This run uses the IHP SG13G2 PDK with a modified .lib file. The gates' delay, capacitance and power values were changed, so the results differ from those of the original IHP SG13G2. The other PDK files (.lef, .gds, wire RC) are unchanged.

===== config.mk =====
export PLATFORM = ihp-sg13g2
export DESIGN_NAME = digit_scan_ctrl
export DESIGN_NICKNAME = d
export VERILOG_FILES = /design/src/rtl/digit_scan_ctrl_pkg.sv /design/src/rtl/digit_scan_ctrl_timer.sv /design/src/rtl/digit_scan_ctrl.sv
export SDC_FILE = /design/constraint.sdc
export NUM_CORES = 1
export LEC_CHECK = 0
export BUFFER_PORTS_ARGS = -buffer_cell sg13g2_buf_2
export CORE_MARGIN = 24
export CORE_UTILIZATION = 50
export CTS_CLUSTER_DIAMETER = 30
export DETAILED_ROUTE_END_ITERATION = 8
export LIB_FILES = /design/modified/sg13g2_stdcell_typ_1p20V_25C.lib
export PLACE_DENSITY_LB_ADDON = 0.12
export SETUP_SLACK_MARGIN = 0.5
export SLEW_MARGIN = 20
export SYNTH_ARGS = -nofsm -noshare
export SYNTH_HDL_FRONTEND = slang
export SYNTH_SLANG_ARGS = --single-unit
export TNS_END_PERCENT = 1

===== constraint.sdc =====
create_clock -name clk_i -period 3.69 [get_ports clk_i]
set_input_delay 0.5535 -clock clk_i [delete_from_list [all_inputs] [get_ports clk_i]]
set_output_delay 0.5535 -clock clk_i [all_outputs]
set_load 0.02 [all_outputs]

===== src/rtl/digit_scan_ctrl_pkg.sv =====
// Shared types and sizing helpers for the digit scan controller.
// Optional DIGIT_MASK_EN feature is handled in digit_scan_ctrl.
package scan_pkg;

   typedef enum logic [1:0] {IDLE, BLANK, ON} state_t;

   localparam int SEL_W = 3;
   localparam int NIB_W = 4;
   localparam int MAX_DIGITS = 8;

   function automatic int timer_width(input int clk_div, input int blank_cycles);
      int m;
      m = (clk_div > blank_cycles) ? clk_div : blank_cycles;
      return $clog2(m + 1);
   endfunction

endpackage


===== src/rtl/digit_scan_ctrl_timer.sv =====
// Loadable down-counter with terminal-count flag; saturates at zero.
module scan_timer #(
   parameter int W = 4
) (
   input  logic         clk_i,
   input  logic         rst_i,
   input  logic         load_i,
   input  logic [W-1:0] load_val_i,
   output logic         tc_o
);

   logic [W-1:0] count_q;

   always_ff @(posedge clk_i or posedge rst_i) begin
      if (rst_i) begin
         count_q <= '0;
      end else if (load_i) begin
         count_q <= load_val_i;
      end else if (count_q != '0) begin
         count_q <= count_q - 1'b1;
      end
   end

   assign tc_o = (count_q == '0);

endmodule


===== src/rtl/digit_scan_ctrl.sv =====
// Multiplexed display scanner driving a 3:8 decoder with blanking between slots.
// Define DIGIT_MASK_EN to add mask_i, which suppresses en_o for masked digits.
module digit_scan_ctrl
   import scan_pkg::*;
#(
   parameter int CLK_DIV      = 1000,
   parameter int BLANK_CYCLES = 16,
   parameter int NUM_DIGITS   = 8
) (
   input  logic                      clk_i,
   input  logic                      rst_i,
   input  logic                      run_i,
   input  logic [4*NUM_DIGITS-1:0]   digit_data_i,
`ifdef DIGIT_MASK_EN
   input  logic [NUM_DIGITS-1:0]     mask_i,
`endif
   output logic [SEL_W-1:0]          sel_o,
   output logic                      en_o,
   output logic [NIB_W-1:0]          nibble_o,
   output logic                      frame_o
);

   localparam int TW = timer_width(CLK_DIV, BLANK_CYCLES);
   localparam bit NO_BLANK = (BLANK_CYCLES == 0);
   localparam int C_LOAD = CLK_DIV - 1;
   localparam int B_LOAD = NO_BLANK ? 0 : BLANK_CYCLES - 1;

   state_t            state_q;
   logic [SEL_W-1:0]  sel_q;
   logic              en_q;
   logic [NIB_W-1:0]  nib_q;
   logic              frame_q;

   logic              tmr_load;
   logic [TW-1:0]     tmr_val;
   logic              tmr_tc;

   // Padded to the full decoder range so a 3-bit select always indexes cleanly.
   logic [NIB_W-1:0]       nib_arr [MAX_DIGITS];
   logic [MAX_DIGITS-1:0]  digit_on;

   generate
      for (genvar gi = 0; gi < MAX_DIGITS; gi++) begin : g_digit
         if (gi < NUM_DIGITS) begin : g_used
            assign nib_arr[gi] = digit_data_i[NIB_W*gi +: NIB_W];
`ifdef DIGIT_MASK_EN
            assign digit_on[gi] = ~mask_i[gi];
`else
            assign digit_on[gi] = 1'b1;
`endif
         end else begin : g_unused
            assign nib_arr[gi]  = '0;
            assign digit_on[gi] = 1'b0;
         end
      end
   endgenerate

   logic              sel_last;
   logic [SEL_W-1:0]  sel_inc;

   assign sel_last = (sel_q == SEL_W'(NUM_DIGITS - 1));
   assign sel_inc  = sel_last ? '0 : sel_q + 1'b1;

   always_comb begin
      tmr_load = 1'b0;
      tmr_val  = TW'(C_LOAD);
      case (state_q)
         IDLE: begin
            if (run_i) begin
               tmr_load = 1'b1;
               tmr_val  = NO_BLANK ? TW'(C_LOAD) : TW'(B_LOAD);
            end
         end
         BLANK: begin
            if (run_i && tmr_tc) begin
               tmr_load = 1'b1;
               tmr_val  = TW'(C_LOAD);
            end
         end
         ON: begin
            if (run_i && tmr_tc) begin
               tmr_load = 1'b1;
               tmr_val  = NO_BLANK ? TW'(C_LOAD) : TW'(B_LOAD);
            end
         end
         default: begin
            tmr_load = 1'b0;
         end
      endcase
   end

   scan_timer #(.W(TW)) u_timer (
      .clk_i      (clk_i),
      .rst_i      (rst_i),
      .load_i     (tmr_load),
      .load_val_i (tmr_val),
      .tc_o       (tmr_tc)
   );

   always_ff @(posedge clk_i or posedge rst_i) begin
      if (rst_i) begin
         state_q <= IDLE;
         sel_q   <= '0;
         en_q    <= 1'b0;
         nib_q   <= '0;
         frame_q <= 1'b0;
      end else begin
         frame_q <= 1'b0;
         case (state_q)
            IDLE: begin
               if (run_i) begin
                  sel_q   <= '0;
                  nib_q   <= nib_arr[0];
                  state_q <= NO_BLANK ? ON : BLANK;
                  en_q    <= NO_BLANK && digit_on[0];
               end
            end
            BLANK: begin
               if (!run_i) begin
                  state_q <= IDLE;
                  sel_q   <= '0;
                  en_q    <= 1'b0;
               end else if (tmr_tc) begin
                  state_q <= ON;
                  en_q    <= digit_on[sel_q];
               end
            end
            ON: begin
               if (!run_i) begin
                  state_q <= IDLE;
                  sel_q   <= '0;
                  en_q    <= 1'b0;
               end else if (tmr_tc) begin
                  sel_q   <= sel_inc;
                  nib_q   <= nib_arr[sel_inc];
                  frame_q <= sel_last;
                  state_q <= NO_BLANK ? ON : BLANK;
                  en_q    <= NO_BLANK && digit_on[sel_inc];
               end else begin
                  // Mask is re-evaluated every cycle of the lit period.
                  en_q <= digit_on[sel_q];
               end
            end
            default: begin
               state_q <= IDLE;
               en_q    <= 1'b0;
            end
         endcase
      end
   end

   assign sel_o    = sel_q;
   assign en_o     = en_q;
   assign nibble_o = nib_q;
   assign frame_o  = frame_q;

endmodule


===== ihp-sg13g2_excerpts/config.mk =====
# Excerpt of ihp-sg13g2/config.mk
# A value set with ?= is a default, which the design's own settings replace.
export DONT_USE_CELLS += \
sg13g2_lgcp_1 \
sg13g2_sighold \
sg13g2_slgcp_1 \
sg13g2_dfrbp_2
export MIN_ROUTING_LAYER    ?= Metal2
export MAX_ROUTING_LAYER    ?= Metal5

===== ihp-sg13g2_excerpts/tech.lef =====
# Excerpt of ihp-sg13g2/lef/sg13g2_tech.lef
LAYER Metal1
  TYPE ROUTING ;
  DIRECTION HORIZONTAL ;
  PITCH 0.42 ;
  WIDTH 0.16 ;
END Metal1
LAYER Metal2
  TYPE ROUTING ;
  DIRECTION VERTICAL ;
  PITCH 0.48 ;
  WIDTH 0.20 ;
END Metal2
LAYER Metal3
  TYPE ROUTING ;
  DIRECTION HORIZONTAL ;
  PITCH 0.42 ;
  WIDTH 0.20 ;
END Metal3
LAYER Metal4
  TYPE ROUTING ;
  DIRECTION VERTICAL ;
  PITCH 0.48 ;
  WIDTH 0.20 ;
END Metal4
LAYER Metal5
  TYPE ROUTING ;
  DIRECTION HORIZONTAL ;
  PITCH 0.42 ;
  WIDTH 0.20 ;
END Metal5
# Excerpt of ihp-sg13g2/lef/sg13g2_stdcell.lef
SITE CoreSite
  CLASS CORE ;
  SIZE 0.48 BY 3.78 ;
END CoreSite

===== ihp-sg13g2_excerpts/setRC.tcl =====
# Excerpt of ihp-sg13g2/setRC.tcl
# Resistance in kohm and capacitance in pF, per um of wire. Final timing uses extracted values instead.
set_layer_rc -layer Metal2 -resistance 2.53519E-03 -capacitance 1.69121E-04
set_layer_rc -layer Metal3 -resistance 1.54329E-03 -capacitance 1.82832E-04
set_layer_rc -layer Metal4 -resistance 6.31424E-04 -capacitance 1.66454E-04
set_layer_rc -layer Metal5 -resistance 6.84051E-04 -capacitance 8.57431E-05
set_wire_rc -signal -resistance 2.07259E-03 -capacitance 1.73072E-04
set_wire_rc -clock -resistance 2.48603E-03 -capacitance 1.44812E-04

===== ihp-sg13g2_excerpts/modified/cells.lib =====
/* Modified .lib (not the original IHP SG13G2 values) */
/* Excerpt of the modified library that the flow read. Cells: for some kinds of gate, the type with
   the most total area after synthesis (run 1). Some cells of the worst setup path after synthesis
   (run 1) are included. Delay tables are given for some arcs of that path, cut to the rows and
   columns near its slews and loads. Where several tables fit an arc's edges, the slowest sets its
   delay; tables that set no delay on this path are left out. The other tables are samples, cut to
   their first index points. Other cells, attributes and tables are omitted. */
/* /design/modified/sg13g2_stdcell_typ_1p20V_25C.lib (modified) */
library (sg13g2_stdcell_typ_1p20V_25C) {
  delay_model : table_lookup;
  capacitive_load_unit (1,pf);
  leakage_power_unit : "1pW";
  time_unit : "1ns";
  voltage_unit : "1V";
  input_threshold_pct_fall : 50;
  input_threshold_pct_rise : 50;
  nom_voltage : 1.2;
  output_threshold_pct_fall : 50;
  output_threshold_pct_rise : 50;
  slew_lower_threshold_pct_fall : 20;
  slew_lower_threshold_pct_rise : 20;
  slew_upper_threshold_pct_fall : 80;
  slew_upper_threshold_pct_rise : 80;
  power_lut_template (POWER_7x7ds1) {
    variable_1 : input_transition_time;
    variable_2 : total_output_net_capacitance;
  }
  lu_table_template (TIMING_DELAY_7x7ds1) {
    variable_1 : input_net_transition;
    variable_2 : total_output_net_capacitance;
  }
  power_lut_template (passive_POWER_7x1ds1) {
    variable_1 : input_transition_time;
  }
  cell (sg13g2_a21oi_1) {
    area : 9.072;
    cell_leakage_power : 57.2385;
    pin (Y) {
      direction : "output";
      function : "!((A1*A2)+B1)";
      max_capacitance : 0.3;
      timing () {
        related_pin : "A1";
        timing_sense : negative_unate;
        timing_type : combinational;
        cell_rise (TIMING_DELAY_7x7ds1) {
          index_1 ("0.0186, 0.0966");
          index_2 ("0.001, 0.0234");
          values ( \
            "0.0591069, 0.225166", \
            "0.0915362, 0.266064" \
          );
        }
      }
    }
    pin (A1) {
      direction : "input";
      capacitance : 0.00370712;
      rise_capacitance : 0.00367268;
      fall_capacitance : 0.00374156;
    }
    pin (A2) {
      direction : "input";
      capacitance : 0.00375087;
      rise_capacitance : 0.00380786;
      fall_capacitance : 0.00369389;
    }
    pin (B1) {
      direction : "input";
      capacitance : 0.0035403;
      rise_capacitance : 0.00362702;
      fall_capacitance : 0.00345358;
    }
  }
  cell (sg13g2_and2_1) {
    area : 9.072;
    cell_leakage_power : 112.84;
    pin (X) {
      direction : "output";
      function : "(A*B)";
      max_capacitance : 0.3;
      timing () {
        related_pin : "A";
        timing_sense : positive_unate;
        timing_type : combinational;
        cell_rise (TIMING_DELAY_7x7ds1) {
          index_1 ("0.0186, 0.0966");
          index_2 ("0.001, 0.0234");
          values ( \
            "0.112706, 0.229639", \
            "0.167428, 0.286017" \
          );
        }
      }
    }
    pin (A) {
      direction : "input";
      capacitance : 0.0022883;
      rise_capacitance : 0.00228993;
      fall_capacitance : 0.00228667;
    }
    pin (B) {
      direction : "input";
      capacitance : 0.00228251;
      rise_capacitance : 0.00233055;
      fall_capacitance : 0.00223447;
    }
  }
  cell (sg13g2_buf_2) {
    area : 9.072;
    pin (X) {
      direction : "output";
      function : "A";
      max_capacitance : 0.6;
      timing () {
        related_pin : "A";
        timing_sense : positive_unate;
        timing_type : combinational;
        cell_rise (TIMING_DELAY_7x7ds1) {
          index_1 ("0.174, 0.3294");
          index_2 ("0.001, 0.0468, 0.078, 0.1296");
          values ( \
            "0.173068, 0.279931, 0.344293, 0.450118", \
            "0.224604, 0.337684, 0.400998, 0.506208" \
          );
        }
      }
    }
    pin (A) {
      direction : "input";
      capacitance : 0.00264545;
      rise_capacitance : 0.00268963;
      fall_capacitance : 0.00260128;
    }
  }
  cell (sg13g2_buf_8) {
    area : 23.5872;
    cell_leakage_power : 256.295;
    pin (X) {
      direction : "output";
      function : "A";
      max_capacitance : 2.4;
    }
    pin (A) {
      direction : "input";
      capacitance : 0.00865144;
      rise_capacitance : 0.00879594;
      fall_capacitance : 0.00850695;
    }
  }
  cell (sg13g2_dfrbpq_1) {
    area : 48.9888;
    cell_leakage_power : 290.994;
    pin (Q) {
      direction : "output";
      function : "IQ";
      max_capacitance : 0.3;
      timing () {
        related_pin : "CLK";
        timing_sense : non_unate;
        timing_type : rising_edge;
        cell_rise (TIMING_DELAY_7x7ds1) {
          index_1 ("0.0186, 0.0966, 0.174");
          index_2 ("0.0234, 0.039");
          values ( \
            "0.274729, 0.328441", \
            "0.32203, 0.375886", \
            "0.35371, 0.407552" \
          );
        }
      }
    }
    pin (CLK) {
      direction : "input";
      capacitance : 0.00365598;
      rise_capacitance : 0.00391954;
      fall_capacitance : 0.00334848;
      internal_power () {
        rise_power (passive_POWER_7x1ds1) {
          index_1 ("0.0186, 0.0966");
          values ( \
            "0.019111, 0.0184427" \
          );
        }
      }
    }
    pin (D) {
      direction : "input";
      capacitance : 0.0018739;
      rise_capacitance : 0.00186058;
      fall_capacitance : 0.00188723;
    }
    pin (RESET_B) {
      direction : "input";
      capacitance : 0.00671439;
      rise_capacitance : 0.0067275;
      fall_capacitance : 0.00670346;
    }
    ff (IQ,IQN) {
      clear : "RESET_B'";
      clocked_on : "CLK";
      next_state : "D";
    }
  }
  cell (sg13g2_inv_1) {
    area : 5.4432;
    cell_leakage_power : 32.1316;
    pin (Y) {
      direction : "output";
      function : "!(A)";
      max_capacitance : 0.3;
      timing () {
        related_pin : "A";
        timing_sense : negative_unate;
        timing_type : combinational;
        cell_rise (TIMING_DELAY_7x7ds1) {
          index_1 ("0.0186, 0.0966");
          index_2 ("0.001, 0.0234");
          values ( \
            "0.0201534, 0.083199", \
            "0.0390367, 0.124831" \
          );
        }
      }
    }
    pin (A) {
      direction : "input";
      capacitance : 0.00338359;
      rise_capacitance : 0.00344466;
      fall_capacitance : 0.00332254;
    }
  }
  cell (sg13g2_mux2_1) {
    area : 18.144;
    pin (X) {
      direction : "output";
      function : "(!S*A0)+(S*A1)";
      max_capacitance : 0.3;
      timing () {
        related_pin : "A1";
        timing_sense : positive_unate;
        timing_type : combinational;
        cell_fall (TIMING_DELAY_7x7ds1) {
          index_1 ("0.0186, 0.0966, 0.174");
          index_2 ("0.001, 0.0234");
          values ( \
            "0.139671, 0.247346", \
            "0.185292, 0.294389", \
            "0.219887, 0.332044" \
          );
        }
      }
    }
    pin (A0) {
      direction : "input";
      capacitance : 0.00333666;
      rise_capacitance : 0.00338761;
      fall_capacitance : 0.0032857;
    }
    pin (A1) {
      direction : "input";
      capacitance : 0.00346153;
      rise_capacitance : 0.00351228;
      fall_capacitance : 0.00341078;
    }
    pin (S) {
      direction : "input";
      capacitance : 0.00606037;
      rise_capacitance : 0.00611591;
      fall_capacitance : 0.00600484;
    }
  }
  cell (sg13g2_mux4_1) {
    area : 38.1024;
    cell_leakage_power : 176.691;
    pin (X) {
      direction : "output";
      function : "(A0*(!S0*!S1))+(A1*(S0*!S1))+(A2*(!S0*S1))+(A3*(S0*S1))";
      max_capacitance : 0.3;
      timing () {
        related_pin : "S0";
        timing_sense : negative_unate;
        timing_type : combinational;
        when : "(A2 * !A3 * S1)";
        cell_fall (TIMING_DELAY_7x7ds1) {
          index_1 ("0.0966, 0.174, 0.3294");
          index_2 ("0.001, 0.0234");
          values ( \
            "0.337576, 0.453933", \
            "0.373946, 0.490176", \
            "0.427461, 0.543416" \
          );
        }
      }
      internal_power () {
        related_pin : "S1";
        rise_power (POWER_7x7ds1) {
          index_1 ("0.0186, 0.0966, 0.174");
          index_2 ("0.001, 0.0234");
          values ( \
            "0.0153935, 0.0160128", \
            "0.0160008, 0.016751", \
            "0.0165638, 0.0171312" \
          );
        }
      }
    }
    pin (A0) {
      direction : "input";
      capacitance : 0.00333888;
      rise_capacitance : 0.00339106;
      fall_capacitance : 0.0032867;
    }
    pin (A1) {
      direction : "input";
      capacitance : 0.00331169;
      rise_capacitance : 0.00336066;
      fall_capacitance : 0.00326273;
    }
    pin (A2) {
      direction : "input";
      capacitance : 0.00333726;
      rise_capacitance : 0.00338736;
      fall_capacitance : 0.00328716;
    }
    pin (A3) {
      direction : "input";
      capacitance : 0.00341137;
      rise_capacitance : 0.00346007;
      fall_capacitance : 0.00336266;
    }
    pin (S0) {
      direction : "input";
      capacitance : 0.00989854;
      rise_capacitance : 0.0117968;
      fall_capacitance : 0.00800028;
    }
    pin (S1) {
      direction : "input";
      capacitance : 0.00602166;
      rise_capacitance : 0.00608796;
      fall_capacitance : 0.00595536;
    }
  }
  cell (sg13g2_nand2_1) {
    area : 7.2576;
    cell_leakage_power : 49.5598;
    pin (Y) {
      direction : "output";
      function : "!(A*B)";
      max_capacitance : 0.3;
      timing () {
        related_pin : "A";
        timing_sense : negative_unate;
        timing_type : combinational;
        cell_rise (TIMING_DELAY_7x7ds1) {
          index_1 ("0.0186, 0.0966");
          index_2 ("0.001, 0.0234, 0.039");
          values ( \
            "0.0204462, 0.0781743, 0.117086", \
            "0.039335, 0.116562, 0.156862" \
          );
        }
      }
    }
    pin (A) {
      direction : "input";
      capacitance : 0.0034054;
      rise_capacitance : 0.00345462;
      fall_capacitance : 0.00335618;
    }
    pin (B) {
      direction : "input";
      capacitance : 0.00351418;
      rise_capacitance : 0.00365332;
      fall_capacitance : 0.00337504;
    }
  }
  cell (sg13g2_nor2b_1) {
    area : 9.072;
    cell_leakage_power : 98.9961;
    pin (Y) {
      direction : "output";
      function : "!(A+!B_N)";
      max_capacitance : 0.3;
      timing () {
        related_pin : "A";
        timing_sense : negative_unate;
        timing_type : combinational;
        cell_rise (TIMING_DELAY_7x7ds1) {
          index_1 ("0.0186, 0.0966");
          index_2 ("0.001, 0.0234");
          values ( \
            "0.0342623, 0.163045", \
            "0.0565065, 0.197259" \
          );
        }
      }
    }
    pin (A) {
      direction : "input";
      capacitance : 0.00280654;
      rise_capacitance : 0.00287748;
      fall_capacitance : 0.0027356;
    }
    pin (B_N) {
      direction : "input";
      capacitance : 0.00217529;
      rise_capacitance : 0.00220428;
      fall_capacitance : 0.00214631;
    }
  }
  cell (sg13g2_o21ai_1) {
    area : 9.072;
    cell_leakage_power : 63.32;
    pin (Y) {
      direction : "output";
      function : "!((A1+A2)*B1)";
      max_capacitance : 0.3;
      timing () {
        related_pin : "A2";
        timing_sense : negative_unate;
        timing_type : combinational;
        cell_rise (TIMING_DELAY_7x7ds1) {
          index_1 ("0.0186, 0.0966");
          index_2 ("0.001, 0.0234");
          values ( \
            "0.0818773, 0.30291", \
            "0.123056, 0.352789" \
          );
        }
        cell_fall (TIMING_DELAY_7x7ds1) {
          index_1 ("0.0966, 0.174");
          index_2 ("0.001, 0.0234, 0.039");
          values ( \
            "0.0875918, 0.236237, 0.32726", \
            "0.10538, 0.276713, 0.37205" \
          );
        }
      }
      internal_power () {
        related_pin : "B1";
        rise_power (POWER_7x7ds1) {
          index_1 ("0.0186, 0.0966");
          index_2 ("0.001, 0.0234, 0.039");
          values ( \
            "0.00307253, 0.00400427, 0.00399044", \
            "0.00279428, 0.00357606, 0.00364676" \
          );
        }
      }
    }
    pin (A1) {
      direction : "input";
      capacitance : 0.00384357;
      rise_capacitance : 0.00394917;
      fall_capacitance : 0.00373797;
    }
    pin (A2) {
      direction : "input";
      capacitance : 0.00380828;
      rise_capacitance : 0.0040214;
      fall_capacitance : 0.00359517;
    }
    pin (B1) {
      direction : "input";
      capacitance : 0.00365898;
      rise_capacitance : 0.00376157;
      fall_capacitance : 0.00355639;
    }
  }
  cell (sg13g2_or4_1) {
    area : 14.5152;
    cell_leakage_power : 93.0817;
    pin (X) {
      direction : "output";
      function : "(A+B+C+D)";
      max_capacitance : 0.3;
      timing () {
        related_pin : "A";
        timing_sense : positive_unate;
        timing_type : combinational;
        cell_rise (TIMING_DELAY_7x7ds1) {
          index_1 ("0.0186, 0.0966, 0.174");
          index_2 ("0.001, 0.0234");
          values ( \
            "0.064848, 0.131703", \
            "0.106205, 0.172913", \
            "0.134783, 0.202677" \
          );
        }
      }
    }
    pin (A) {
      direction : "input";
      capacitance : 0.00225143;
      rise_capacitance : 0.00226289;
      fall_capacitance : 0.00223997;
    }
    pin (B) {
      direction : "input";
      capacitance : 0.00217252;
      rise_capacitance : 0.00220306;
      fall_capacitance : 0.00214199;
    }
    pin (C) {
      direction : "input";
      capacitance : 0.00214402;
      rise_capacitance : 0.00218837;
      fall_capacitance : 0.00209968;
    }
    pin (D) {
      direction : "input";
      capacitance : 0.00207259;
      rise_capacitance : 0.00216332;
      fall_capacitance : 0.00198187;
    }
  }
  cell (sg13g2_xnor2_1) {
    area : 14.5152;
    cell_leakage_power : 101.279;
    pin (Y) {
      direction : "output";
      function : "!(A^B)";
      max_capacitance : 0.3;
      timing () {
        related_pin : "A";
        timing_sense : non_unate;
        timing_type : combinational;
        cell_rise (TIMING_DELAY_7x7ds1) {
          index_1 ("0.0186, 0.0966");
          index_2 ("0.001, 0.0234");
          values ( \
            "0.0582038, 0.199464", \
            "0.0876734, 0.233884" \
          );
        }
      }
    }
    pin (A) {
      direction : "input";
      capacitance : 0.0053407;
      rise_capacitance : 0.00537223;
      fall_capacitance : 0.00530917;
    }
    pin (B) {
      direction : "input";
      capacitance : 0.00483389;
      rise_capacitance : 0.00485413;
      fall_capacitance : 0.00481366;
    }
  }
}

Results with the modified .lib:
; ---- Cells and area after synthesis (run 1), for the excerpt's cell types
[synth_cell_usage]
columns = cell, count, area_um2
row1 = dfrbpq_1, 21, 1028.8
row2 = mux4_1, 6, 228.6
row3 = o21ai_1, 22, 199.6
row4 = mux2_1, 6, 108.9
row5 = nand2_1, 14, 101.6
row6 = a21oi_1, 9, 81.6
row7 = nor2b_1, 7, 63.5
row8 = or4_1, 4, 58.1
row9 = buf_8, 2, 47.2
row10 = and2_1, 4, 36.3
row11 = inv_1, 6, 32.7
row12 = xnor2_1, 2, 29.0
row13 = buf_2, 3, 27.2
row14 = types not in the excerpt (14), 39, 404.4
row15 = total, 145, 2447.4

; ---- Slew, load and delay along the worst setup path after synthesis (run 1)
; OpenSTA, ideal clock, no wires.
[synth_path_start]
path_type = reg2reg
launch_clk_at_ns = 0.0000
[synth_arcs]
columns = cell, pins, edges, input_transition_ns, output_load_pF, arc_delay_ns
row1 = dfrbpq_1, CLK -> Q, rise -> rise, 0.0000, 0.0379, 0.3135
row2 = buf_2, A -> X, rise -> rise, 0.2001, 0.0673, 0.3318
row3 = mux4_1, S0 -> X, rise -> fall, 0.2156, 0.0034, 0.4008
row4 = mux2_1, A1 -> X, fall -> fall, 0.0614, 0.0036, 0.1773
row5 = o21ai_1, A2 -> Y, fall -> rise, 0.0544, 0.0040, 0.1312
row6 = o21ai_1, A2 -> Y, rise -> fall, 0.1222, 0.0019, 0.0997
[synth_path_end]
arrival_time_ns = 1.4541
required_ns = 3.5287
slack_ns = 2.0746

Results with the modified .lib:
==> impl_results.md, run 1 <==
- Hold_buf cts: 0
- CTS max path bufs: 2
- Initial Utilization: 54.73%
- Max-fanout violation count: 0
- GRT Resource Usage Total: 5.627%
- Total power draw: 894.8 uW
- Synth area leader: dfrbpq_1
- Unique masters post-synth: 27
- Layout Nets: 229
- Rows: 17
- Global placer's final weighted congestion: 0.5767
- Avg WL per Cell: 27.58 microns
- Seq pwr share: 66.1%
- Post-CTS setup buffers: 0
- Tapcells: 0
- Final Hold Viols: 0
- Routed WL: 5.378 mm
- Port-buffer cells: 43
- Slowest stage delay, CP: 0.42 ns
- Worst-Margin Slew: 0.4273 ns
- Total CTS buffers: 5
- Unrepaired setup endpoints after global routing: false
- Type of the worst setup path: flip-flop to flip-flop
- Status: complete, no violations
- Post-Synthesis Cells: 145
- Clock power frac: 23.1%
- Leak pwr: 0.04828 uW
- Most used routing layer: Metal2
- CP endpoint kind: flip-flop
- Most frequent cells in the layout: 43 x buf_2, 22 x o21ai_1, 21 x dfrbpq_1
- Worst EP required: 3.84 ns
- F_max: 501.5 MHz
- DRT iter0 DRCs: 107
- Int Pwr: 782.7 uW
- Setup TNS: 0 ns
- GRT Residual Overflow: 0
- Detailed-route vias per instance: 6.477
- Final setup fails: 0
- Avg Inst Size Synth: 16.88 sq um
- CP Max Fanout: 8
- Max Transition Viols Final: 0
- H-tree levels: 2
- Yosys top cell area share: 42.03%
- WP buf/inv: 1
- PostCTS Resize Cnt: 0
- Clk slew on worst S/H paths: 0.07 ns
- Part of the Yosys area used for sequential elements: 42.03%
- Maximum VDD drop: 1.508 mV
- Mapped Area: 2448 sq um
- DRT antenna net count: 0
- Pwr dens: 309.2 nW/um^2
- Yosys warns: 1
- CP Cell Sequence: buf_1 > nand2_1 > xnor2_1 > mux2_1 > o21ai_1 > o21ai_1
- Crit share post-route: 54.04%
- Total Die Area: 13,920 sq um
- Metal2 WL: 2.702 mm
- N_diodes: 0
- WL Metal4: 259 microns
- Share of total power in combinational logic: 10.8%
- Crit start category: flip-flop
- Vias in the first global route: 1,385
- Most frequent CP cell: o21ai_1
- Layout cell share with drive strength beyond 1: 27.69%
- Area Overhead vs Synth: 18.24%
- Clk sinks: 21
- Slowest CP cell: buf_1
- Post-route cell area: 2894 sq um
- Metal4 Use GR: 0.4364%
- DRC: 0
- Top-Level Pins: 44
- Most area-consuming cells after synthesis: dfrbpq_1 42%, mux4_1 9.3%, o21ai_1 8.2%
- Clk_skew: 0.007703 ns
- Slew headroom: 82.96%
- Switch share: 12.52%
- Most common cell after layout, fill and taps aside: buf_2
- Filler cells: 230
- Hold Path Class: flip-flop to flip-flop
- Cell area after placement: 2778 sq um
- Mapped Nets: 180
- Maxcap violations: 0
- Post-DP HPWL: 4.421 mm
- Routed wl Metal3: 2.393 mm
- Latest clock arrival within the worst-skew pair: 0.31 ns
- Die Wd: 118.0 microns
- TritonRoute pass-1 iters: 4
- CTS root buffer: buf_4
- CP arrival: 2.15 ns
- GR Util Metal3: 8.867%
- Placeable Area: 4473 sq um
- Register bit total from synthesis: 21
- CTS tree: done
- Die Y-Extent: 118.0 microns
- Sw power: 112.0 uW
- Metal2 GRT Util: 13.83%
- First-pass GRT wire length: 8.690 mm
- Vias: 1,263
- Initial antenna violation count: 0
- Minimum clock period: 1.994 ns
- Crit path max-delay family: buffers and inverters
- Post-synth top flop: dfrbpq_1
- Largest net degree at the start of global routing: 9
-- registers in the layout, summed over array words and instances, names as in the netlist --
name and count:
state_q 2, en_o 1, nibble_o 4, frame_o 1
u_timer.count_q 10, sel_o 3
-- stage by stage --
| step | setup slack [ns] | utilization, % | instances | hold WS [ns] |
|---|---|---|---|---|
| 2_1_floorplan | 2.075 | - | 145 | 0.3714 |
| 3_3_place_gp | 1.804 | 62.11 | 187 | 0.3468 |
| 3_5_place_dp | 1.722 | 62.11 | 187 | 0.3522 |
| 4_1_cts | 1.691 | 64.71 | 195 | 0.3797 |
| 5_1_grt | 1.512 | 64.71 | 195 | 0.4021 |
| 6_report | 1.696 | 64.71 | 195 | 0.3765 |
-- worst register-to-register path, delay by kind of cell (launching register included) --
kind / cells / stage delay, ns
simple gates: 1 / 0.14
buf+inv: 1 / 0.42
compound gates: 2 / 0.25
flops: 1 / 0.38
xor+xnor: 1 / 0.31
mux: 1 / 0.34
-- power by group through the flow --
stage                     Sequential [uW]  Clock (uW)  Combinational [uW]
after floorplan                       601           0                62.3
after global placement                601           0                94.2
after detailed placement              602           0                96.2
after CTS                             591         209                96.6
after global routing                  593         218                 104
final                                 592         207                96.3
-- synth_stat cells (2+ instances only) --
| library cell | count |
|---|---|
| o21ai_1 | 22 |
| dfrbpq_1 | 21 |
| nand2_1 | 14 |
| nand2b_1 | 10 |
| a21oi_1 | 9 |
| nor2b_1 | 7 |
| inv_1 | 6 |
| mux2_1 | 6 |
| mux4_1 | 6 |
| a22oi_1 | 5 |
| nor2_1 | 5 |
| nor3_1 | 5 |
| and2_1 | 4 |
| or4_1 | 4 |
| buf_2 | 3 |
| buf_4 | 2 |
| buf_8 | 2 |
| nand3_1 | 2 |
| nand4_1 | 2 |
| nor4_1 | 2 |
| xnor2_1 | 2 |
-- logic make-up (layout without fill, tap and decap cells) --
family | Yosys count | in the layout | share of synthesized area (%)
xor+xnor | 3 | 3 | 1.779
buf+inv | 14 | 64 | 5.857
mux | 12 | 12 | 13.79
compound gates | 36 | 36 | 13.71
flops | 21 | 21 | 42.03
simple gates | 59 | 59 | 22.83
-- final timing paths --
| kind | slack [ns] | end | from | cells past startpoint |
|---|---|---|---|---|
| setup / recovery | 1.70 | nibble_o[2]$_DFFE_PP0P_ | sel_o[1]$_DFFE_PP0P_ | 6 |
| hold / removal | 0.38 | nibble_o[2]$_DFFE_PP0P_ | nibble_o[2]$_DFFE_PP0P_ | 2 |
| setup reg to reg | 1.70 | nibble_o[2]$_DFFE_PP0P_ | sel_o[1]$_DFFE_PP0P_ | 6 |
| hold reg to reg | 0.38 | nibble_o[2]$_DFFE_PP0P_ | nibble_o[2]$_DFFE_PP0P_ | 2 |
| max in group asynchronous | 2.45 | u_timer.count_q[4]$_DFFE_PP0P_ | rst_i | 3 |
| min in group asynchronous | 0.67 | u_timer.count_q[9]$_DFFE_PP0P_ | rst_i | 2 |
-- area by class of cell --
type                    instances  area (sq um)  area share (%)
flip-flops and latches         21          1029           35.55
clock buffers                   8         116.1           4.013
inverters                       6         32.66           1.129
repair buffers                 50         440.9           15.24
multi-input cells             110          1276           44.08
-- per-layer routing --
metal | up-vias | part of all wire, %
Metal4 | 3 | 4.8
Metal2 | 574 | 50
Metal3 | 43 | 44
Metal1 | 643 | -
Metal5 | - | 0.41
No activity file was read; power rests on OpenSTA's default activity.
==> run 2, diff against run 1 <==
- ABC_AREA: default -> 1
- clock period: 3.69 -> 2.05 ns (I/O delays scaled with it)
Results with the modified .lib:
==> impl_results.md, run 2 <==
- Synth area leader: dfrbpq_1
- Die Wd: 115.6 microns (-2.0%)
- Crit start category: flip-flop
- Slowest CP cell: dfrbpq_2
- Setup TNS: 0 ns (unchanged)
- Maxcap violations: 0 (unchanged)
- CP endpoint kind: flip-flop
- Most frequent cells in the layout: 49 x buf_2, 47 x nand2_1, 20 x dfrbpq_1
- Routed WL: 5.072 mm (-5.7%)
- Setup slack after layout: 0.4669 ns (-1.229 ns)
- DRT antenna net count: 0 (unchanged)
- Avg Inst Size Synth: 13.94 sq um (-17%)
- DRC: 0 (unchanged)
- Leak pwr: 0.04578 uW (-5.2%)
- CTS root buffer: buf_2
- Vias in the first global route: 1,313 (-5.2%)
- Worst-Margin Slew: 0.3619 ns (-0.06540 ns)
- H-tree levels: 2 (unchanged)
- Largest net degree at the start of global routing: 9 (unchanged)
- Vias: 1,230 (-2.6%)
- Initial antenna violation count: 0 (unchanged)
- Pwr dens: 556.7 nW/um^2 (+80%)
- Status: complete, no violations
- Initial Utilization: 52.94% (-1.8 points)
- Final Hold Viols: 0 (unchanged)
- Max Transition Viols Final: 0 (unchanged)
- Die Y-Extent: 115.6 microns (-2.0%)
- Most common cell after layout, fill and taps aside: buf_2
- Setup WS pre-CTS: 0.4685 ns (-1.253 ns)
- Post-Synthesis Cells: 164 (+13%)
- Unrepaired setup endpoints after global routing: true
- Final Util: 65.38% (+0.67 points)
- Register bit total from synthesis: 21 (unchanged)
- Crit path from: u_timer.count_q[0]$_DFFE_PP0P_
- Final setup fails: 0 (unchanged)
- Total CTS buffers: 5 (unchanged)
- Worst Hold Launch: digit_data_i[2]
- Total Die Area: 13,370 sq um (-3.9%)
- Layout Nets: 255 (+11%)
- F_max: 631.7 MHz (+26%)
- Detailed-route vias per instance: 5.566 (-14%)
- Non-filler cells, final: 221 (+13%)
- Part of the Yosys area used for sequential elements: 45.01% (+3.0 points)
- CTS tree: done
- GRT Residual Overflow: 0 (unchanged)
- CP arrival: 1.77 ns (-0.38 ns)
- Most area-consuming cells after synthesis: dfrbpq_1 45%, nand2_1 15%, a22oi_1 7.6%
- Commonest cells in the netlist: 48 x nand2_1, 21 x dfrbpq_1, 17 x inv_1, 16 x a22oi_1, 14 x nor2_1
- Clk sinks: 21 (unchanged)
- Mapped Nets: 199 (+11%)
- DRT iter0 DRCs: 77 (-28%)
- Layout cell share with drive strength beyond 1: 28.96% (+1.3 points)
- Global placer's final weighted congestion: 0.5653 (-2.0%)
- Post-DP HPWL: 4.119 mm (-6.8%)
- Yosys warns: 1 (unchanged)
- N_diodes: 0 (unchanged)
- Filler cells: 230 (unchanged)
- Placeable Area: 4318 sq um (-3.4%)
- Yosys top cell area share: 45.01% (+3.0 points)
- Placed insts: 208 (+11%)
- Clk slew on worst S/H paths: 0.12 ns (+0.05 ns)
- Latest clock arrival within the worst-skew pair: 0.33 ns (+0.02 ns)
- Hold-critical path depth: 5 (+3)
- Most frequent CP cell: nand4_1
- Tapcells: 0 (unchanged)
- Hold_buf cts: 0 (unchanged)
- Cell count of the worst reg-to-reg path: 7 (+1)
- GRT Resource Usage Total: 5.222% (-0.40 points)
- TritonRoute pass-1 iters: 4 (unchanged)
- Port-buffer cells: 43 (unchanged)
- Max reg flops: 10 (unchanged)
- Hold Path Class: input port to flip-flop
- Slew headroom: 85.57% (+2.6 points)
- Clk_skew: 0.01501 ns (+0.007306 ns)
- Crit share post-route: 77.22% (+23 points)
- Biggest register: u_timer.count_q
- Unique masters post-synth: 21 (-22%)
- R2r startpoint: u_timer.count_q[0]$_DFFE_PP0P_
- Rows: 17 (unchanged)
- Max-fanout violation count: 0 (unchanged)
- Avg WL per Cell: 22.95 microns (-17%)
- Slowest stage delay, CP: 0.28 ns (-0.14 ns)
- Total power draw: 1572 uW (+76%)
- First-pass GRT wire length: 7.898 mm (-9.1%)
- Area Overhead vs Synth: 23.49%
- Maximum VDD drop: 3.771 mV (+150%)
- CTS max path bufs: 2 (unchanged)
- Count leader, synth: nand2_1
- Post-synth top flop: dfrbpq_1
- Minimum clock period: 1.583 ns (-0.4111 ns)
- Mapped Area: 2286 sq um (-6.6%)
- Top-Level Pins: 44 (unchanged)
- CP Max Fanout: 7 (-1)
- Worst EP required: 2.23 ns (-1.61 ns)
- Type of the worst setup path: flip-flop to flip-flop
- CP Cell Sequence: nor2_2 > nand4_1 > nor3_2 > nand4_1 > buf_8 > nor4_2 > nor2_1
[run 2: area by class of cell]
cell class / instances / area [sq um] / area share (%)
Clock buffer: 8 / 88.91 / 3.149
Inverter: 17 / 92.53 / 3.278
Multi-Input combinational cell: 122 / 1123 / 39.78
Sequential cell: 21 / 1031 / 36.50
Timing Repair Buffer: 53 / 488.1 / 17.29
[run 2: power by group]
| group | switching (uW) | internal [uW] |
|---|---|---|
| Sequential | 20.1 | 1060 |
| Clock | 105 | 184 |
| Combinational | 87.0 | 114 |
[run 2: kinds of logic (layout without fill, tap and decap cells)]
kind of cell	count (synthesis)	in the layout	share of synthesized area, %
flip-flops	21	21	45.01
XOR/XNOR	9	9	5.716
AND/OR/NAND/NOR	96	96	34.93
AO/OA/AOI/OAI	17	17	7.992
buffers and inverters	21	78	6.351
[run 2: worst paths after layout]
| kind | end | slack (ns) |
|---|---|---|
| min | nibble_o[2]$_DFFE_PP0P_ | 0.26 |
| min in group asynchronous | state_q[0]$_DFFE_PP0P_ | 0.46 |
| min reg2reg | nibble_o[2]$_DFFE_PP0P_ | 0.36 |
| max reg2reg | u_timer.count_q[5]$_DFFE_PP0P_ | 0.47 |
| max in group asynchronous | u_timer.count_q[9]$_DFFE_PP0P_ | 1.10 |
| max | u_timer.count_q[5]$_DFFE_PP0P_ | 0.47 |
[run 2: metrics by stage]
stage          instance area [sq um]  hold slack, ns
2_1_floorplan                   2286          0.3645
3_3_place_gp                    2662          0.3296
3_5_place_dp                    2662          0.3314
4_1_cts                         2756          0.2595
5_1_grt                         2823          0.2406
6_report                        2823          0.2630
[run 2: timing repair]
| item | 4_1_cts | 5_1_grt |
|---|---|---|
| endpoints found under the setup margin | 8 | 16 |
| pin swaps | 0 | 2 |
| gates resized for setup | 2 | 6 |
| gates cloned | 0 | 0 |
| setup buffers | 0 | 5 |
[run 2: metal layers]
layer	part of all wire, %	vias to the layer above	track usage, %	routed length, microns
Metal4	2.5	0	0	125
Metal2	54	535	12.88	2760
Metal3	43	26	8.510	2186
Metal5	0	-	0	0
Metal1	-	669	-	-
[run 2: worst max-delay path, delay by kind of cell, from the launching register on]
kind,cells,cell delay [ns]
AND/OR/NAND/NOR,6,0.95
flip-flops,1,0.28
buffers and inverters,1,0.21
==> run 3, diff against run 2 <==
- CORE_UTILIZATION: 50 -> 47
- clock period: 2.05 -> 1.3 ns (I/O delays scaled with it)
Results with the modified .lib:
==> impl_results.md, run 3 (synthesis results as in run 2) <==
- Maxcap violations: 0 (unchanged)
- Largest net degree at the start of global routing: 9 (unchanged)
- Post-route cell area: 3103 sq um (+9.9%)
- WL Metal4: 147 microns (+18%)
- Metal2 WL: 2.958 mm (+7.2%)
- Unrepaired setup endpoints after global routing: true
- Total Die Area: 13,860 sq um (+3.7%)
- Top-Level Pins: 44 (unchanged)
- Initial Utilization: 51.12% (-1.8 points)
- Setup slack after layout: -0.1570 ns (-0.6239 ns)
- N_diodes: 0 (unchanged)
- Worst EP required: 1.45 ns (-0.78 ns)
- Clk_skew: 0.002679 ns (-0.01233 ns)
- Initial antenna violation count: 0 (unchanged)
- Routed WL: 5.397 mm (+6.4%)
- Port-buffer cells: 43 (unchanged)
- Minimum clock period: 1.457 ns (-0.1261 ns)
- Type of the worst setup path: flip-flop to flip-flop
- Area Overhead vs Synth: 35.71%
- F_max: 686.4 MHz (+8.7%)
- Crit start category: flip-flop
- Pwr dens: 866.3 nW/um^2 (+56%)
- Final Hold Viols: 0 (unchanged)
- Final setup fails: 18 (+18)
- Total power draw: 2688 uW (+71%)
- CTS root buffer: buf_4
- GRT Residual Overflow: 0 (unchanged)
- Setup TNS: -2.073 ns (-2.073 ns)
- Vias in the first global route: 1,351 (+2.9%)
- Layout Nets: 273 (+7.1%)
- Post-DP HPWL: 4.339 mm (+5.3%)
- H-tree levels: 2 (unchanged)
- Max Transition Viols Final: 0 (unchanged)
- Worst-Margin Slew: 0.3849 ns (+0.02304 ns)
- Cell area after placement: 2840 sq um (+6.7%)
- Final Util: 69.37% (+4.0 points)
- Clk slew on worst S/H paths: 0.07 ns (-0.05 ns)
- Vias: 1,326 (+7.8%)
- Most frequent cells in the layout: 42 x nand2_1, 42 x buf_2, 21 x buf_1
- CP endpoint kind: flip-flop
- DRT antenna net count: 0 (unchanged)
- Hold Path Class: input port to flip-flop
- Clk sinks: 21 (unchanged)
- First-pass GRT wire length: 8.244 mm (+4.4%)
- Max reg flops: 10 (unchanged)
- Total CTS buffers: 5 (unchanged)
- CTS max path bufs: 2 (unchanged)
- Die Wd: 117.7 microns (+1.8%)
- Avg WL per Cell: 22.58 microns (-1.6%)
- DRT iter0 DRCs: 107 (+39%)
- Rows: 17 (unchanged)
- Tapcells: 0 (unchanged)
- Crit share post-route: 112.1% (+35 points)
- Violated checks: negative setup slack
- Hold_buf cts: 0 (unchanged)
- Biggest register: u_timer.count_q
- GRT Resource Usage Total: 5.306% (+0.083 points)
- Global placer's final weighted congestion: 0.5798 (+2.6%)
- Setup WS pre-CTS: -0.1346 ns (-0.6031 ns)
- CP Max Fanout: 6 (-1)
- Maximum VDD drop: 5.936 mV (+57%)
- CTS tree: done
- DRC: 0 (unchanged)
- CP arrival: 1.61 ns (-0.16 ns)
- Leak pwr: 0.04532 uW (-1.0%)
- Placeable Area: 4473 sq um (+3.6%)
- Routed wl Metal3: 2.290 mm (+4.8%)
- Status: complete, but fails checks
- TritonRoute pass-1 iters: 4 (unchanged)
- Die Y-Extent: 117.7 microns (+1.8%)
- Slew headroom: 84.65% (-0.92 points)
- Latest clock arrival within the worst-skew pair: 0.29 ns (-0.04 ns)
- Layout cell share with drive strength beyond 1: 32.22% (+3.3 points)
- Detailed-route vias per instance: 5.548 (-0.31%)
- Max-fanout violation count: 0 (unchanged)
## run 3: cell count changes in the layout (fill, tap and decap cells not counted), sizes merged
| cell | previous run | this run |
|---|---|---|
| buf | 61 | 79 |
## run 3: area by class of cell
type / instances / area [sq um]
Timing Repair Buffer: 71 / 713.1
Sequential cell: 21 / 1036
Multi-Input combinational cell: 122 / 1141
Fill cell: 228 / 1370
Clock buffer: 8 / 116.1
Inverter: 17 / 96.16
## run 3: worst paths after layout
check	slack, ns	cells after the start	start	to
min	0.19	5	digit_data_i[0]	nibble_o[0]$_DFFE_PP0P_
min reg2reg	0.36	2	nibble_o[3]$_DFFE_PP0P_	nibble_o[3]$_DFFE_PP0P_
max in group asynchronous	0.65	3	rst_i	frame_o$_DFF_PP0_
min in group asynchronous	0.33	2	rst_i	nibble_o[3]$_DFFE_PP0P_
max reg2reg	-0.16	10	u_timer.count_q[0]$_DFFE_PP0P_	u_timer.count_q[7]$_DFFE_PP0P_
max	-0.16	10	u_timer.count_q[0]$_DFFE_PP0P_	u_timer.count_q[7]$_DFFE_PP0P_
## run 3: repair_timing
| item | in CTS | in global routing |
|---|---|---|
| gates resized for setup | 7 | 12 |
| setup buffers | 5 | 0 |
| pin swaps | 2 | 4 |
| setup endpoints to repair | 30 | 30 |
## run 3: worst max-delay path, stage by stage (launching register included)
cell	delay (ns)
dfrbpq_2	0.26
nor2_2	0.06
nand4_1	0.15
nor3_2	0.13
nand4_1	0.16
buf_2	0.19
nor2_2	0.07
nor2_2	0.08
buf_8	0.16
nand2_1	0.03
nor2_1	0.03
## run 3: where the power goes
part           internal (uW)  switching, uW
registers               1690           30.6
logic                    237            156
clock network            409            167
## run 3: per-stage QoR
stage | instances | hold slack [ns]
final | 239 | 0.1927
after global routing | 239 | 0.1922
after CTS | 239 | 0.1773
after detailed placement | 226 | 0.3359
after global placement | 226 | 0.3292
after floorplan | 164 | 0.3645
## run 3: routing by layer
metal   track usage, %  vias up  share of wire [%]
Metal3           8.378       34                 42
Metal2           13.43      584                 55
Metal4               0        0                2.7
Metal5               0        -                  0
Metal1               -      708                  -
